### src/rtl/audio_adc_rx.sv
// Deserializes codec ADC frames (MSB first, LRCK strobe one BCLK before MSB) in the clk domain.
// data_valid rises one clk after the LSB bclk_rise; holds until data_ack, unacked frame replaced sets overrun.
module audio_adc_rx #(
  parameter int DATA_WIDTH  = 32,
  parameter int SYNC_STAGES = 2
) (
  input  logic                  clk,
  input  logic                  rst,
  input  logic                  AUD_BCLK,
  input  logic                  AUD_ADCLRCK,
  input  logic                  AUD_ADCDAT,
  input  logic                  data_ack,
  output logic [DATA_WIDTH-1:0] data,
  output logic                  data_valid,
  output logic                  overrun,
  output logic                  frame_err
);

  localparam int CW = $clog2(DATA_WIDTH);

  typedef enum logic [1:0] {
    IDLE  = 2'd0,
    ARM   = 2'd1,
    SHIFT = 2'd2,
    DONE  = 2'd3
  } state_t;

  state_t                  state_q, state_d;
  logic [SYNC_STAGES-1:0]  bclk_sync_q, lrck_sync_q, dat_sync_q;
  logic                    bclk_prev_q;
  logic [CW-1:0]           cnt_q, cnt_d;
  logic [DATA_WIDTH-1:0]   sr_q, sr_d;
  logic [DATA_WIDTH-1:0]   data_q, data_d;
  logic                    valid_q, valid_d;
  logic                    overrun_q, overrun_d;
  logic                    ferr_q, ferr_d;

  logic bclk_s, lrck_s, dat_s, bclk_rise;

  // Equal-depth chains keep BCLK, LRCK and DAT mutually aligned after synchronization.
  assign bclk_s    = bclk_sync_q[SYNC_STAGES-1];
  assign lrck_s    = lrck_sync_q[SYNC_STAGES-1];
  assign dat_s     = dat_sync_q[SYNC_STAGES-1];
  assign bclk_rise = bclk_s & ~bclk_prev_q;

  always_comb begin
    state_d   = state_q;
    cnt_d     = cnt_q;
    sr_d      = sr_q;
    data_d    = data_q;
    valid_d   = valid_q;
    overrun_d = overrun_q;
    ferr_d    = 1'b0;

    if (valid_q && data_ack) begin
      valid_d = 1'b0;
    end

    case (state_q)
      IDLE: begin
        if (bclk_rise && lrck_s) begin
          state_d = ARM;
        end
      end
      ARM: begin
        if (bclk_rise) begin
          sr_d[DATA_WIDTH-1] = dat_s;
          cnt_d              = CW'(DATA_WIDTH - 2);
          state_d            = SHIFT;
        end
      end
      SHIFT: begin
        if (bclk_rise) begin
          // LRCK mid-frame is a fresh strobe: its DAT bit belongs to no frame.
          if (lrck_s) begin
            ferr_d  = 1'b1;
            state_d = ARM;
          end else begin
            sr_d[cnt_q] = dat_s;
            if (cnt_q == '0) begin
              state_d = DONE;
            end else begin
              cnt_d = cnt_q - CW'(1);
            end
          end
        end
      end
      DONE: begin
        data_d  = sr_q;
        valid_d = 1'b1;
        if (valid_q && !data_ack) begin
          overrun_d = 1'b1;
        end
        state_d = IDLE;
      end
      default: state_d = IDLE;
    endcase
  end

  always_ff @(posedge clk) begin
    if (!rst) begin
      state_q     <= IDLE;
      bclk_sync_q <= '0;
      lrck_sync_q <= '0;
      dat_sync_q  <= '0;
      bclk_prev_q <= 1'b0;
      cnt_q       <= '0;
      sr_q        <= '0;
      data_q      <= '0;
      valid_q     <= 1'b0;
      overrun_q   <= 1'b0;
      ferr_q      <= 1'b0;
    end else begin
      state_q     <= state_d;
      bclk_sync_q <= {bclk_sync_q[SYNC_STAGES-2:0], AUD_BCLK};
      lrck_sync_q <= {lrck_sync_q[SYNC_STAGES-2:0], AUD_ADCLRCK};
      dat_sync_q  <= {dat_sync_q[SYNC_STAGES-2:0], AUD_ADCDAT};
      bclk_prev_q <= bclk_s;
      cnt_q       <= cnt_d;
      sr_q        <= sr_d;
      data_q      <= data_d;
      valid_q     <= valid_d;
      overrun_q   <= overrun_d;
      ferr_q      <= ferr_d;
    end
  end

  assign data       = data_q;
  assign data_valid = valid_q;
  assign overrun    = overrun_q;
  assign frame_err  = ferr_q;

endmodule

### config.mk
export PLATFORM = ihp-sg13g2
export DESIGN_NAME = audio_adc_rx
export DESIGN_NICKNAME = d
export VERILOG_FILES = /design/src/rtl/audio_adc_rx.sv
export SDC_FILE = /design/constraint.sdc
export NUM_CORES = 1
export LEC_CHECK = 0
export BUFFER_PORTS_ARGS = -buffer_cell sg13g2_buf_2
export CAP_MARGIN = 20
export CORE_ASPECT_RATIO = 1.25
export CORE_MARGIN = 20
export CORE_UTILIZATION = 40
export DETAILED_ROUTE_END_ITERATION = 7
export PLACE_DENSITY = 0.63
export SLEW_MARGIN = 0
export SYNTH_ARGS = -nofsm -noshare
export SYNTH_HDL_FRONTEND = slang
export SYNTH_SLANG_ARGS = --single-unit
### constraint.sdc
create_clock -name clk -period 1.66 [get_ports clk]
set_input_delay 0.083 -clock clk [delete_from_list [all_inputs] [get_ports clk]]
set_output_delay 0.083 -clock clk [all_outputs]
set_load 0.01 [all_outputs]
==> results of run 1 <==
## report_power, final
part | internal [mW] | switching [mW]
clock network | 1.47 | 0.659
logic | 0.0190 | 0.0559
registers | 2.65 | 0.00244
total | 4.14 | 0.718
## final cells by class
cell class	instances	area share [%]
Sequential cell	81	44.7
Multi-Input combinational cell	270	30.9
Timing Repair Buffer	83	8.01
Clock buffer	17	8.44
Inverter	7	0.429
Tie cell	81	6.62
Clock inverter	15	0.919
## cell families after synthesis
logic type | synth area share (%)
simple gates | 25.4
flops | 56.5
compound gates | 5.68
buf+inv | 4.36
mux | 8.01
other cells | 0.103
## cell usage after synthesis (all sizes together)
master | count | area share, %
nor2b | 4 | 0.62
nor3 | 6 | 0.77
nand3 | 39 | 5.0
and3 | 1 | 0.18
nor2 | 10 | 1.1
o21ai | 9 | 1.2
or2 | 3 | 0.39
nand2b | 8 | 1.2
mux2 | 31 | 8.0
nand4 | 7 | 1.1
nand2 | 65 | 6.7
nor4 | 8 | 2.3
tiehi | 1 | 0.10
inv | 7 | 0.54
dfrbpq | 81 | 56
and2 | 40 | 5.2
nand3b | 1 | 0.18
a21oi | 35 | 4.5
or4 | 3 | 0.62
buf | 29 | 3.8
## critical path, delay by kind of cell (launching register included)
family / cells / cell delay (ns)
AND/OR/NAND/NOR: 3 / 0.53
flip-flops: 1 / 0.22
buffers and inverters: 1 / 0.19
multiplexers: 1 / 0.15
## placed cells by master, fill, tap and decap left out, types with 3 or more instances in the layout
master         count
dfrbpq_1          81
buf_2             40
nand3_1           39
nand2_1           65
inv_1             22
buf_1             39
nand2b_1           6
buf_16            16
and2_1            40
dlygate4sd3_1      4
nor3_1             6
nand4_1            7
or2_1              3
nor4_2             7
or4_1              3
mux2_1            31
nor2_1             9
o21ai_1            9
tiehi             81
a21oi_1           35
## layer usage
layer   GRT usage, %  part of all wire (%)  up-vias  wire, um
Metal5             0                     0        -         0
Metal4             0                   2.0        0       240
Metal3          8.10                    39       48      4740
Metal2          15.5                    59     1274      7110
Metal1             -                     -     1622         -
## stage by stage
step / cell area [um^2] / total power [mW]
5_1_grt: 8880 / 4.98
3_5_place_dp: 7980 / 2.74
4_1_cts: 8880 / 4.90
2_1_floorplan: 7610 / 2.73
3_3_place_gp: 7980 / 2.74
6_report: 8880 / 4.86
## final timing paths
| check | end | startpoint | depth (start not counted) |
|---|---|---|---|
| worst max-delay path | sr_q[25] | state_q[0] | 5 |
| worst min-delay path | sr_q[7] | rst | 3 |
| worst max register to register | sr_q[25] | state_q[0] | 5 |
| worst min register to register | bclk_sync_q[1] | bclk_sync_q[0] | 1 |
## state kept, by name, indices dropped and copies added (netlist names)
| signal | count |
|---|---|
| state_q | 2 |
| dat_sync_q | 2 |
| bclk_prev_q | 1 |
| cnt_q | 5 |
| bclk_sync_q | 2 |
| overrun | 1 |
| frame_err | 1 |
| lrck_sync_q | 2 |
| data | 32 |
| data_valid | 1 |
| sr_q | 32 |
==> impl_metrics.yaml, run 1 <==
run_status:
  outcome: "complete, but fails checks"
  violations: "max-fanout violations"
logic_synthesis:
  synth.avg_cell_area_um2: 18.1
  synth_area_um2: 7030
  yosys_warnings: 1
  syn_inst: 388
  ys_ff_latch: 81
  yosysSeqAreaShare_pct: 56.5
  synthDistinctLibCells: 27
global_route:
  grtUsageTotal_pct: 5.68
  grt_pass1_wl_mm: 19.2
  grt_max_degree: 17
  antenna_found_initial: 0
  grt_pass1_vias: 3008
  globalRouteOverflowTotal: 0
setup_path:
  slowest_delay_ns: 0.24
  crit_path_max_fanout: 8
  crit_type: "reg -> reg"
  endpoint_kind: "register"
  worstPathCellList: "nand2b_2, buf_1, nor4_2, nand2_1, mux2_1"
  cp.arrival_ns: 1.37
  slowest_stage: "nor4_2"
  reg2reg_slack_ns: 0.46
  cp-start-kind: "register"
  cp.required_ns: 1.83
final_layout:
  nets: 547
  area.growth.synth_to_final_pct: 26.4
  n_antenna_cell: 0
  multi_input_area_um2: 2740
  fin_util_pct: 52.4
  nFillCells: 952
  drive_gt1_share_pct: 12.5
  stdcell_count: 554
  regArea_um2: 3970
sta:
  slew_violations: 0
  period_share_pct: 72.3
  drv_fanout: 1
  finalHoldViolCount: 0
  whs_ns: 0.0846
  fmax_ghz: 0.834
  tns_ns: 0
  maxSlewHeadroom_pct: 87.3
  setup_violations: 0
  finalWorstSetupSlack_ns: 0.460
  finClkSkew_ns: 0.00986
  post-route-min-period_ns: 1.20
  tightest_slew_ns: 0.319
  rsz0062_at_grt: "false"
drt:
  drc: 0
  avgRoutedWirePerCell_um: 21.8
  wl_mm: 12.1
  first_pass_iters: 4
  ant_nets: 0
  vias: 2944
  drtIter0Drc: 68
  viasPerCell: 5.31
power_and_ir_drop:
  power_density_nw_per_um2: 547
  leakagePower_nw: 554
  worst_ir_drop_vdd_mv: 7.82
clock_network:
  cts_resized: 0
  cts_sinks: 81
  clkLatencyLatePin_ns: 0.30
  cts_buffers: 17
  cts_setup_buffers: 0
  cts_hold_buf: 4
  cts_tree: "built"
  h-tree-depth: 4
  path_clk_slew_ns: 0.03
  cts_buffer_depth: 2
  cts_root_buf: "buf_8"
floorplan:
  start_util_pct: 41.4
  num_rows: 38
  num_io_pins: 41
  n_tap_cell: 0
  die_area_um2: 29800
  fp.dieH_um: 188
  placeableCoreArea_um2: 17000
  die_w_um: 159
place:
  place_inst: 518
  place_ws_ns: 0.467
  dpl.hpwl_mm: 9.10
  io_buffers: 40
  place.gp.congestion: 0.495
job:
  maxCapViolations: 0
hold_path:
  hp-class: "in -> reg"
No activity file was read; power rests on OpenSTA's default activity.
==> run 2, diff against run 1 <==
--- a/config.mk
+++ b/config.mk
@@ -5,13 +5,14 @@
 export SDC_FILE = /design/constraint.sdc
 export NUM_CORES = 1
 export LEC_CHECK = 0
+export ABC_AREA = 1
 export BUFFER_PORTS_ARGS = -buffer_cell sg13g2_buf_2
 export CAP_MARGIN = 20
 export CORE_ASPECT_RATIO = 1.25
 export CORE_MARGIN = 20
 export CORE_UTILIZATION = 40
 export DETAILED_ROUTE_END_ITERATION = 7
-export PLACE_DENSITY = 0.63
+export PLACE_DENSITY = 0.65
 export SLEW_MARGIN = 0
 export SYNTH_ARGS = -nofsm -noshare
 export SYNTH_HDL_FRONTEND = slang
==> constraint.sdc (replaced) <==
create_clock -name clk -period 1.1 [get_ports clk]
set_input_delay 0.055 -clock clk [delete_from_list [all_inputs] [get_ports clk]]
set_output_delay 0.055 -clock clk [all_outputs]
set_load 0.01 [all_outputs]
==> run 2 against run 1 <==
The flow still finishes with violations (max-fanout violations). Hold slack improved by 0.17 ns. First-iteration DRC count rose to 2.8 times the previous value. Largest cell class unchanged. Clock skew shrank 0.0077 ns. Core utilization increased by 3.2 points. Clock power increased by 50%. Register-to-register slack worse by 0.45 ns. Largest power group unchanged. Sequential power up 51%. Via count is 15% higher. Critical path depth is 4 higher. Worst setup slack got worse by 0.45 ns.
==> impl_metrics.yaml, run 2 <==
power_and_ir_drop:
  leakagePower_nw: 517
  worst_ir_drop_vdd_mv: 10.5
  comb_power_share_pct: 2.3
  p_sw_mw: 1.10
  power.share.clock_pct: 43.4
  swShare_pct: 14.9
  p_int_mw: 6.28
  power.total_mw: 7.38
  seq_power_share_pct: 54.3
  power_density_nw_per_um2: 784
final_layout:
  final_area_um2: 9410
  area.growth.synth_to_final_pct: 33.7
  drive_gt1_share_pct: 15.7
  nFillCells: 978
  n_antenna_cell: 0
  final_cell_mix: "nor2_1, tiehi, dfrbpq_1"
  nets: 662
  final_common_cell: "nor2_1"
setup_path:
  r2r_start: "state_q[0]"
  cp-start-kind: "register"
  cp.arrival_ns: 1.27
  r2r-end: "sr_q[23]"
  reg2reg_slack_ns: 0.01
  path_delay_family: "simple AND/OR/NAND/NOR gates"
  slowest_delay_ns: 0.20
  cp.required_ns: 1.28
  worstPathCellList: "nor2_2, nand2_2, nor3_2, buf_8, buf_8, nand2_2, nor2_2, nor2_2, nor2_2"
  reg2reg_depth: 9
  crit_type: "reg -> reg"
  endpoint_kind: "register"
  crit_cells: 9
  path_buf_inv: 2
  cpMostUsedCell: "nor2_2"
  slowest_stage: "dfrbpq_2"
  crit_path_max_fanout: 5
hold_path:
  holdPathStages: 2
  hp-class: "reg -> reg"
  hold_path.startpoint: "dat_sync_q[0]"
  hold_path_end: "dat_sync_q[1]"
logic_synthesis:
  synthDistinctLibCells: 21
  synth.avg_cell_area_um2: 15.0
  synth_area_um2: 7040
  synth.top_cell.area_share_pct: 56.4
  syn_inst: 469
  synth_ff_type: "dfrbpq_1"
  yosys-top-cells-area: "dfrbpq_1, nor2_1, nand2_1"
  synth_area_leader_cell: "dfrbpq_1"
  ys_ff_latch: 81
  yosys_warnings: 1
  yosysMostFrequentCell: "nor2_1"
  yosysSeqAreaShare_pct: 56.4
  synth_common_cells: "nor2_1, dfrbpq_1, nand2_1"
global_route:
  antenna_found_initial: 0
  grt_pass1_wl_mm: 20.4
  grtUsagemetal3_pct: 8.62
  grt-busiest-layer: "Metal2"
  grtUsagemetal2_pct: 15.9
  metal4_usage_pct: 0.121
  grtUsageTotal_pct: 5.93
  globalRouteOverflowTotal: 0
  grt_pass1_vias: 3405
  grt_max_degree: 17
sta:
  finalHoldViolCount: 0
  rsz0062_at_grt: "true"
  post-route-min-period_ns: 1.09
  tightest_slew_ns: 0.251
  setup_violations: 0
  fmax_ghz: 0.917
  period_share_pct: 99.1
  maxSlewHeadroom_pct: 90.0
  finClkSkew_ns: 0.00214
  slew_violations: 0
  drv_fanout: 1
drt:
  avgRoutedWirePerCell_um: 18.6
  wl_mm: 12.5
  ant_nets: 0
  drc: 0
  drtIter0Drc: 191
  viasPerCell: 5.07
  first_pass_iters: 4
  vias: 3390
floorplan:
  n_tap_cell: 0
  die_w_um: 159
  num_rows: 38
  die_area_um2: 29900
  start_util_pct: 41.5
  fp.dieH_um: 188
  num_io_pins: 41
  placeableCoreArea_um2: 17000
clock_network:
  cts_buffer_depth: 2
  clkLatencyLatePin_ns: 0.30
  path_clk_slew_ns: 0.03
  cts_buffers: 17
  cts_sinks: 81
  cts_tree: "built"
  h-tree-depth: 4
  cts_root_buf: "buf_8"
place:
  io_buffers: 40
  place_area_um2: 8330
  place.gp.congestion: 0.495
  dpl.hpwl_mm: 9.50
run_status:
  violations: "max-fanout violations"
  outcome: "complete, but fails checks"
job:
  maxCapViolations: 0
## run 2: logic make-up after synthesis
| logic type | after synthesis | synth area share (%) |
|---|---|---|
| XOR/XNOR | 1 | 0.206 |
| AND/OR/NAND/NOR | 226 | 26.1 |
| flip-flops | 81 | 56.4 |
| AO/OA/AOI/OAI | 76 | 9.79 |
| other | 1 | 0.103 |
| buffers and inverters | 84 | 7.45 |
## run 2: how the worst max path moves through the flow
stage	slack [ns]	end	startpoint
finish	0.01	sr_q[23]	state_q[0]
global route	-0.05	sr_q[23]	state_q[0]
CTS	0.02	sr_q[26]	state_q[0]
detailed placement	0.03	sr_q[0]	state_q[0]
global placement	0.06	sr_q[3]	state_q[0]
floorplan	0.06	sr_q[15]	state_q[0]
## run 2: through the flow
step | instances | utilization [%] | hold WS [ns] | worst slack [ns] | TNS [ns]
CTS | 667 | 54.5 | 0.256 | 0.0194 | 0
floorplan | 549 | - | 0.138 | 0.0608 | 0
global route | 669 | 55.5 | 0.266 | -0.0526 | -0.465
detailed placement | 630 | 49.1 | 0.206 | 0.0269 | 0
finish | 669 | 55.5 | 0.255 | 0.00981 | 0
global placement | 629 | 49.0 | 0.205 | 0.0644 | 0
## run 2: tightest hold or removal path, stage by stage (launching register included)
cell and delay, ns:
dfrbpq_1 0.16, nand2_1 0.03, inv_1 0.02
## run 2: area by class of cell
cell class | instances | area [um^2] | area share, %
flip-flops and latches | 81 | 3970 | 42.2
multi-input cells | 303 | 2600 | 27.6
repair buffers | 112 | 1100 | 11.7
clock buffers | 17 | 749 | 7.96
tie cells | 81 | 588 | 6.24
inverters | 60 | 327 | 3.47
clock inverters | 15 | 81.6 | 0.867
## run 2: repair_timing
item | 4_1_cts | 5_1_grt
setup endpoints to repair | 0 | 25
resized for setup | 0 | 32
setup buffers | 0 | 2
hold buffers | 5 | 0
endpoints found under the hold margin | 6 | 0
## run 2: per-layer routing
| layer | up-vias | part of all wire (%) | wire length [um] |
|---|---|---|---|
| Metal1 | 1877 | - | - |
| Metal2 | 1446 | 57 | 7050 |
| Metal3 | 63 | 40 | 5020 |
| Metal4 | 4 | 3.0 | 379 |
| Metal5 | - | 0.056 | 7 |
## run 2: power by group through the flow
| stage | Combinational [mW] | Clock [mW] | Sequential, mW |
|---|---|---|---|
| floorplan | 0.103 | 0 | 4.04 |
| global placement | 0.149 | 0 | 4.04 |
| detailed placement | 0.153 | 0 | 4.04 |
| CTS | 0.164 | 3.26 | 4.01 |
| global route | 0.196 | 3.38 | 4.01 |
| finish | 0.170 | 3.20 | 4.01 |
==> run 3, diff against run 2 <==
--- a/config.mk
+++ b/config.mk
@@ -6,13 +6,14 @@
 export NUM_CORES = 1
 export LEC_CHECK = 0
 export ABC_AREA = 1
-export BUFFER_PORTS_ARGS = -buffer_cell sg13g2_buf_2
+export BUFFER_PORTS_ARGS = -buffer_cell sg13g2_buf_4
 export CAP_MARGIN = 20
 export CORE_ASPECT_RATIO = 1.25
 export CORE_MARGIN = 20
 export CORE_UTILIZATION = 40
 export DETAILED_ROUTE_END_ITERATION = 7
 export PLACE_DENSITY = 0.65
+export RECOVER_POWER = 100
 export SLEW_MARGIN = 0
 export SYNTH_ARGS = -nofsm -noshare
 export SYNTH_HDL_FRONTEND = slang
==> run 3 against run 2 <==
The run still ends with max-fanout violations unresolved. Core utilization decreased by 0.33 points. Via count decreased by 3.7%. Sequential share of layout area increased by 0.23 points. Worst setup slack improved by 0.036 ns. Cell count decreased by 1.9%. Combinational power decreased by 9%. Non-clock buffer count decreased by 13. Cell area decreased by 0.60%. Largest cell class unchanged. Highest routed layer is now Metal4.
==> impl_metrics.yaml, run 3 (synthesis results as in run 2) <==
setup_path:
  cp-start-kind: "register"
  crit_type: "reg -> reg"
  slowest_stage: "dfrbpq_2"
  r2r-end: "sr_q[3]"
  crit_path_max_fanout: 7
  reg2reg_depth: 8
  worstPathCellList: "nor2_2, nand2_2, nor3_2, buf_8, buf_2, nand4_1, nand2_1, nor2_1"
  endpoint_kind: "register"
  cp.arrival_ns: 1.24
  reg2reg_slack_ns: 0.05
  cp.required_ns: 1.28
  slowest_delay_ns: 0.19
  r2r_start: "state_q[0]"
clock_network:
  path_clk_slew_ns: 0.03
  clkLatencyLatePin_ns: 0.30
  cts_tree: "built"
  cts_sinks: 81
  cts_buffer_depth: 2
  cts_buffers: 17
  h-tree-depth: 4
  cts_root_buf: "buf_8"
hold_path:
  hold_path.startpoint: "lrck_sync_q[0]"
  holdPathStages: 2
  hp-class: "reg -> reg"
  hold_path_end: "lrck_sync_q[1]"
power_and_ir_drop:
  power.total_mw: 7.35
  leakagePower_nw: 519
  power_density_nw_per_um2: 785
  worst_ir_drop_vdd_mv: 36.7
sta:
  rsz0062_at_grt: "true"
  finClkSkew_ns: 0.00847
  drv_fanout: 1
  finalHoldViolCount: 0
  period_share_pct: 95.8
  setup_violations: 0
  post-route-min-period_ns: 1.05
  maxSlewHeadroom_pct: 90.4
  finalWorstSetupSlack_ns: 0.0461
  tightest_slew_ns: 0.242
  fmax_ghz: 0.949
  slew_violations: 0
final_layout:
  final_area_um2: 9360
  nets: 649
  drive_gt1_share_pct: 9.76
  area.growth.synth_to_final_pct: 32.9
  final_cell_mix: "nor2_1, tiehi, dfrbpq_1"
  final_common_cell: "nor2_1"
  n_antenna_cell: 0
global_route:
  globalRouteOverflowTotal: 0
  grtUsageTotal_pct: 5.66
  grt_pass1_vias: 3360
  grt_pass1_wl_mm: 19.5
  antenna_found_initial: 0
  grt_max_degree: 17
drt:
  wl_mm: 11.8
  drc: 0
  avgRoutedWirePerCell_um: 17.9
  viasPerCell: 4.97
  first_pass_iters: 4
  ant_nets: 0
  vias: 3263
  drtIter0Drc: 94
floorplan:
  num_rows: 38
  start_util_pct: 41.5
  die_w_um: 159
  num_io_pins: 41
  fp.dieH_um: 188
  die_area_um2: 29900
  placeableCoreArea_um2: 17000
  n_tap_cell: 0
place:
  place.gp.congestion: 0.496
  io_buffers: 40
  place_ws_ns: -0.0108
  dpl.hpwl_mm: 9.05
  place_area_um2: 8420
run_status:
  outcome: "complete, but fails checks"
  violations: "max-fanout violations"
job:
  maxCapViolations: 0
run 3: what timing repair did:
| action | in CTS | in global routing |
|---|---|---|
| setup endpoints to repair | 5 | 35 |
| setup buffers | 0 | 3 |
| resized for setup | 1 | 25 |
| hold endpoints to repair | 9 | 0 |
| pin swaps | 0 | 7 |
| hold buffers | 5 | 0 |
run 3: how the worst max path moves through the flow:
stage,start,to,cells past startpoint
after floorplan,state_q[0],sr_q[15],7
after global placement,cnt_q[1],cnt_q[0],8
after detailed placement,cnt_q[1],cnt_q[0],8
after CTS,state_q[0],sr_q[10],8
after global routing,state_q[0],sr_q[27],7
final,state_q[0],sr_q[3],8
run 3: layout make-up:
class                   instances  area (um^2)
multi-input cells             303         2590
clock buffers                  17          749
flip-flops and latches         81         3970
repair buffers                 99         1050
tie cells                      81          588
inverters                      60          328
clock inverters                15         81.6
fillers                       973         7600
run 3: metrics by stage:
step           TNS, ns  instances  utilization, %  hold slack [ns]
2_1_floorplan        0        549               -            0.138
3_3_place_gp         0        617            49.6            0.203
3_5_place_dp   -0.0238        617            49.6            0.206
4_1_cts              0        654            55.0            0.256
5_1_grt         -0.495        656            55.2            0.250
6_report             0        656            55.2            0.252
run 3: power by group:
group	total, mW	internal, mW	switching (mW)
logic	0.155	0.0512	0.104
clock network	3.19	2.22	0.972
registers	4.01	4.00	0.00469
total	7.35	6.27	1.08
run 3: critical path: cells and delay by family, from the launching register on:
family / cells / cell delay [ns]
buffers and inverters: 2 / 0.22
DFF: 1 / 0.19
and+or+nand+nor: 6 / 0.52
run 3: metal layers:
metal / wire, um / share of wire (%) / track usage (%) / vias up
Metal5: 0 / 0 / 0 / -
Metal4: 102 / 0.87 / 0 / 0
Metal3: 4840 / 41 / 8.57 / 24
Metal2: 6810 / 58 / 14.8 / 1385
Metal1: - / - / - / 1854
